<file path="config.mk">
export PLATFORM = ihp-sg13g2
export DESIGN_NAME = accum_dump
export DESIGN_NICKNAME = d
export VERILOG_FILES = /design/src/rtl/accum_dump.sv
export SDC_FILE = /design/constraint.sdc
export NUM_CORES = 1
export LEC_CHECK = 0
export CAP_MARGIN = 30
export CORE_ASPECT_RATIO = 0.5
export CORE_UTILIZATION = 50
export DETAILED_ROUTE_END_ITERATION = 6
export DONT_BUFFER_PORTS = 1
export GPL_ROUTABILITY_DRIVEN = 0
export MAX_ROUTING_LAYER = Metal4
export PLACE_DENSITY_LB_ADDON = 0.1
export SYNTH_ARGS = -nofsm -noshare
export SYNTH_HDL_FRONTEND = slang
export SYNTH_SLANG_ARGS = --single-unit
</file>
<file path="constraint.sdc">
create_clock -name clk -period 2.9 [get_ports clk]
set_input_delay 0.435 -clock clk [delete_from_list [all_inputs] [get_ports clk]]
set_output_delay 0.435 -clock clk [all_outputs]
set_load 0.03 [all_outputs]
</file>
<file path="src/rtl/accum_dump.sv">
// accum_dump: integrate-and-dump decimator, sums DECIM samples into a full-precision result.
// Define ACCUM_DUMP_SKID_EN to replace the single result register with a 2-entry output FIFO.
module accum_dump #(
    parameter int unsigned WIDTH_IN  = 16,
    parameter int unsigned DECIM     = 8,
    parameter int unsigned IS_SIGNED = 1,
    localparam int unsigned WIDTH_OUT = WIDTH_IN + $clog2(DECIM)
) (
    input  logic                 clk,
    input  logic                 rst_n,
    input  logic                 clr,
    input  logic                 in_valid,
    output logic                 in_ready,
    input  logic [WIDTH_IN-1:0]  din,
    output logic                 out_valid,
    input  logic                 out_ready,
    output logic [WIDTH_OUT-1:0] dout
);

    localparam int unsigned      CNT_W    = $clog2(DECIM);
    localparam logic [CNT_W-1:0] CNT_LAST = CNT_W'(DECIM - 1);

    logic [WIDTH_OUT-1:0] acc;
    logic [WIDTH_OUT-1:0] din_ext;
    logic [WIDTH_OUT-1:0] sum;
    logic [CNT_W-1:0]     cnt;
    logic                 rdy_en;
    logic                 last;
    logic                 accept;
    logic                 dump;
    logic                 pop;
    logic                 buffer_full;

    // Extend the sample to result width according to its number format
    always_comb begin
        din_ext = WIDTH_OUT'(din);
        if (IS_SIGNED != 0) begin
            din_ext = WIDTH_OUT'($signed(din));
        end
    end

    assign sum    = acc + din_ext;
    assign last   = (cnt == CNT_LAST);
    // Only the block's last sample can stall, and only if its result has nowhere to go
    assign in_ready = rdy_en && !(last && buffer_full && !out_ready);
    assign accept = in_valid && in_ready;
    assign dump   = accept && last;
    assign pop    = out_valid && out_ready;

    always_ff @(posedge clk or negedge rst_n) begin
        if (!rst_n) begin
            acc    <= '0;
            cnt    <= '0;
            rdy_en <= 1'b0;
        end else begin
            rdy_en <= 1'b1;
            if (clr) begin
                acc <= '0;
                cnt <= '0;
            end else if (accept) begin
                if (last) begin
                    acc <= '0;
                    cnt <= '0;
                end else begin
                    acc <= sum;
                    cnt <= cnt + CNT_W'(1);
                end
            end
        end
    end

`ifdef ACCUM_DUMP_SKID_EN
    logic [WIDTH_OUT-1:0] tail;
    logic                 tail_valid;

    assign buffer_full = out_valid && tail_valid;

    // dout is the FIFO head; tail only fills while the head is still pending
    always_ff @(posedge clk or negedge rst_n) begin
        if (!rst_n) begin
            dout       <= '0;
            out_valid  <= 1'b0;
            tail       <= '0;
            tail_valid <= 1'b0;
        end else if (clr) begin
            out_valid  <= 1'b0;
            tail_valid <= 1'b0;
        end else if (dump && pop) begin
            if (tail_valid) begin
                dout <= tail;
                tail <= sum;
            end else begin
                dout <= sum;
            end
        end else if (dump) begin
            if (out_valid) begin
                tail       <= sum;
                tail_valid <= 1'b1;
            end else begin
                dout      <= sum;
                out_valid <= 1'b1;
            end
        end else if (pop) begin
            dout       <= tail;
            out_valid  <= tail_valid;
            tail_valid <= 1'b0;
        end
    end
`else
    assign buffer_full = out_valid;

    always_ff @(posedge clk or negedge rst_n) begin
        if (!rst_n) begin
            dout      <= '0;
            out_valid <= 1'b0;
        end else if (clr) begin
            out_valid <= 1'b0;
        end else if (dump) begin
            dout      <= sum;
            out_valid <= 1'b1;
        end else if (pop) begin
            out_valid <= 1'b0;
        end
    end
`endif

endmodule

</file>
Word level (Yosys, flattened, before mapping)
Index checks and enable logic that the tools add are counted.
{"block": "totals", "regBits": 43, "wordCells": 29}
{"block": "op_classes", "n_addsub": 2, "n_eq_ne": 1, "mux": 9, "bitwise": 1, "n_reduce_logical": 11}
{"cell": "19-bit 2-to-1 mux", "count": 3}
{"cell": "19-bit adder", "count": 1}
{"cell": "3-bit 2-to-1 mux", "count": 3}
{"cell": "1-bit logical AND", "count": 6}
{"cell": "3-bit by 1-bit adder with 3-bit output (second input constant)", "count": 1}
{"cell": "3-bit equality test (second input constant)", "count": 1}
{"cell": "1-bit 2-to-1 mux", "count": 3}
{"cell": "3-bit nonzero test", "count": 1}
{"cell": "1-bit logical NOT", "count": 2}
{"cell": "2-bit AND reduction", "count": 1}
{"cell": "2-bit nonzero test", "count": 1}
{"cell": "1-bit NOT", "count": 1}

Logic depth before layout (Yosys ltp)
{"block": "depth", "ltp_word": 9, "ltp_mapped": 11}

Least setup slack after synthesis
No wires, ideal clock.
{"block": "synth_path", "path_kind": "input port to flip-flop", "from": "in din[0]", "to": "reg acc[13]", "setup_time_ps": 124, "arrival_time_ps": 1808, "slack_ps": 968, "path_stages": 9, "cell_sequence": "a22oi_1 -> o21ai_1 -> nand2_1 -> a221oi_1 -> a221oi_1 -> o21ai_1 -> nand3_1 -> and4_1 -> or4_1"}
{"block": "synth_via", "elab_chain_cells": 4}
{"element": "start: declaration", "line": "14", "text": "input logic [WIDTH_IN-1:0] din,"}
{"element": "19-bit adder", "line": "42", "text": "assign sum = acc + din_ext;"}
{"element": "19-bit 2-to-1 mux", "line": "61", "text": "if (last) begin"}
{"element": "19-bit 2-to-1 mux", "line": "60", "text": "end else if (accept) begin"}
{"element": "19-bit 2-to-1 mux", "line": "57", "text": "if (clr) begin"}
{"element": "end signal: assignment", "line": "65", "text": "acc <= sum;"}
{"element": "end: declaration", "line": "23", "text": "logic [WIDTH_OUT-1:0] acc;"}
Every way passes these cells. The select of a mux whose other input is x is not followed.
A chain may end at the register's enable or synchronous reset.

Final worst setup path
{"block": "layout_path", "from": "reg acc[0]", "to": "reg acc[13]"}
{"block": "layout_via", "elab_chain_cells": 4}
{"element": "19-bit adder", "line": "42"}
{"element": "19-bit 2-to-1 mux", "line": "61"}
{"element": "19-bit 2-to-1 mux", "line": "60"}
{"element": "19-bit 2-to-1 mux", "line": "57"}
Every way passes these cells. The select of a mux whose other input is x is not followed.

==> reports/results.tsv <==
stage	metric	value	unit
run_status	status	completed	
grt	largest net degree at the start of global routing	44	
grt	Metal3 GRT Util	0.116	
sta	number of setup violations in the final report	0	
setup_path	Max FO, Critical Path	5	
clock_tree	hold buffer count at cts	0	
floorplanning	Site Rows	18	
finish	Fillers	536	
setup_path	R2R Path End	acc[13]	
logic_synthesis	Cells after Synth	332	
grt	antenna violations before repair	0	
logic_synthesis	#FFs+latches synth	43	
setup_path	CP arrival	2.12	ns
setup_path	crit-path cells	a22oi_1 > o21ai_1 > nand2_1 > a221oi_1 > a221oi_1 > o21ai_1 > nand3_1 > and4_1 > or4_1	
clock_tree	H-tree Lvls	3	
grt	first-pass GRT wire length	14.1	mm
sta	post-layout minimum cycle time	2.07	ns
floorplanning	Die Y	105	um
setup_path	WP buf/inv	0	
logic_synthesis	synth warn	1	
grt	vias in the first global route	2331	
setup_path	Req. time, crit path	2.95	ns
route	DR pass1 iterations	4	
route	vias post-DR	2266	
placed_design	Post-Place Cell Area	4980	sq um
setup_path	Worst path top cell family by delay	compound AO/OA/AOI/OAI gates	
grt	global-route usage over all layers	0.0932	
placed_design	port bufs	0	
finish	Final nets	365	
setup_path	Critical R2R Launch	acc[0]	
grt	GRT busiest layer	Metal2	
route	Iteration-0 DRC Markers	177	
job	MaxCap Viol Count	0	
grt	Metal2 Use GR	0.156	
power_and_ir_drop	PwrDens	264	nW/um^2
floorplanning	n_taps	0	
clock_tree	CTS Root Cell	buf_8	
route	Routed WL	8.67	mm
logic_synthesis	Post-Syn Nets	353	
worst_hold_path	Worst Hold Class	input pin to flop	
finish	Diodes inserted	0	
clock_tree	CTS sink count	43	
finish	most common cell after layout, fill and taps aside	o21ai_1	
floorplanning	chip width	176	um
route	DR DRC count	0	
power_and_ir_drop	Pwr Total	1.38	mW
power_and_ir_drop	VDD IR max	0.00184	V
clock_tree	cts bufs inserted	9	
sta	share of the clock period used by the worst path after layout	0.714	
setup_path	largest stage delay on the critical path	0.34	ns
logic_synthesis	Syn Area/Cell	15.0	sq um
sta	f_max	483	MHz
logic_synthesis	synthesized cell area	4970	sq um
logic_synthesis	Most used DFF post-synth	dfrbpq_1	
clock_tree	post-CTS setup buffers	0	
sta	slew of the pin with the lowest slew margin	0.444	ns
sta	Slew Limit Headroom	0.823	
floorplanning	Top Ports	42	
route	Vias/cell	6.53	
clock_tree	CTS resizes	0	
route	ANT nets after route	0	
placed_design	DP HPWL	6.58	mm
clock_tree	Clock Tree Buf Depth	2	
sta	Max Slew Vio Count	0	
finish	synthesis-to-layout area growth	4.97	%
finish	most frequent cells in the layout	o21ai_1 (47), dfrbpq_1 (43), nand2_1 (40)	
sta	max-fanout violation count	0	
finish	Finished Cell Area	5210	sq um
setup_path	instance count on the critical path	9	
clock_tree	Worst-path clk slew	0.03	ns
floorplanning	die footprint	18600	sq um
clock_tree	CTS tree	done	
setup_path	crit path to	acc[13]	
grt	GRT Residual Overflow	0	
floorplanning	core area	9570	sq um
setup_path	crit path launch type	flop	
sta	RSZ-0062 raised after global routing	no	
logic_synthesis	Yosys cell types	29	
logic_synthesis	Seq/Total Area, Yosys	0.424	
setup_path	Setup CP Type	flop to flop	
setup_path	Crit. Startpoint	acc[0]	
setup_path	R2R cell count	9	
sta	Worst Skew	0.00284	ns
sta	Final Hold Vio Count	0	
sta	Fin Setup TNS	0	ns
route	Routed wire per std cell	25.0	um
setup_path	reg2reg setup slack	0.83	ns
clock_tree	Worst-Skew Late Latency	0.17	ns
grt	Metal4 usage	0	
finish	layout cell share with drive strength beyond 1	0.0346	
power_and_ir_drop	leakage power	295	nW
setup_path	Worst path slowest cell	a221oi_1	
floorplanning	initial cell density of the core	0.519	
setup_path	crit end category	flop	
[sequential cells by signal, summed over array words and instances, names as in the netlist]
register and flops:
acc 19, rdy_en 1, cnt 3, dout 19, out_valid 1
[per-stage QoR]
stage	hold slack [ns]	setup slack [ns]	util	instances
finish	0.311	0.830	0.545	347
CTS	0.305	0.818	0.545	347
global placement	0.312	0.719	0.520	333
detailed placement	0.319	0.649	0.520	333
global route	0.304	0.639	0.545	347
floorplan	0.291	0.968	-	332
[per-layer routing]
| metal | part of all wire | vias to the layer above | routed length [um] |
|---|---|---|---|
| Metal3 | 0.49 | 25 | 4260 |
| Metal1 | - | 1195 | - |
| Metal2 | 0.50 | 1046 | 4330 |
| Metal4 | 0.010 | 0 | 89 |
| Metal5 | 0 | - | 0 |
[where the power goes]
part / switching, mW / internal (mW) / total [mW]
Clock: 0.165 / 0.233 / 0.399
Combinational: 0.0764 / 0.0629 / 0.139
Sequential: 0.0153 / 0.825 / 0.841
[synthesized netlist by cell type, drive strengths merged (3+ instances only)]
cell    count  share of area
nor4        5          0.011
xor2       15          0.044
nor3       13          0.025
nand2b      5         0.0091
nor2       28          0.041
a221oi      5          0.015
or2         3         0.0055
buf        12          0.018
a22oi       4         0.0087
a21oi      14          0.028
o21ai      47          0.086
mux2        5          0.018
dfrbpq     43           0.42
xnor2      26          0.076
nand3       7          0.013
inv        14          0.015
a21o       16          0.041
and2       10          0.018
or3         3         0.0077
nor2b       6          0.011
nand2      40          0.058
nand3b      6          0.015
[cell type report]
class                      count  area (sq um)  area share
clock buffer                   9           212      0.0407
clock inverter                 5          27.2     0.00522
inverter                      14          76.2      0.0146
multi-input combinational    262          2690       0.516
sequential                    43          2110       0.404
tie                            1          7.26     0.00139
timing repair buffer          13          94.3      0.0181
[cell families (layout without fill, tap and decap cells)]
group | count (synthesis) | count (layout) | share of synthesized area
other | 1 | 1 | 0.00146
flip-flops | 43 | 43 | 0.424
XOR/XNOR | 41 | 41 | 0.120
AND/OR/NAND/NOR | 130 | 130 | 0.226
buffers and inverters | 26 | 41 | 0.0329
AO/OA/AOI/OAI | 86 | 86 | 0.178
multiplexers | 5 | 5 | 0.0183
[worst min-delay path by stage]
stage / from / to / slack [ns] / depth (start not counted)
2_1_floorplan: acc[1] / acc[1] / 0.29 / 2
5_1_grt: clr / out_valid / 0.30 / 1
3_5_place_dp: acc[1] / acc[1] / 0.32 / 2
6_report: clr / out_valid / 0.31 / 1
4_1_cts: clr / out_valid / 0.30 / 1
3_3_place_gp: acc[1] / acc[1] / 0.31 / 2
No activity file was read; power rests on OpenSTA's default activity.
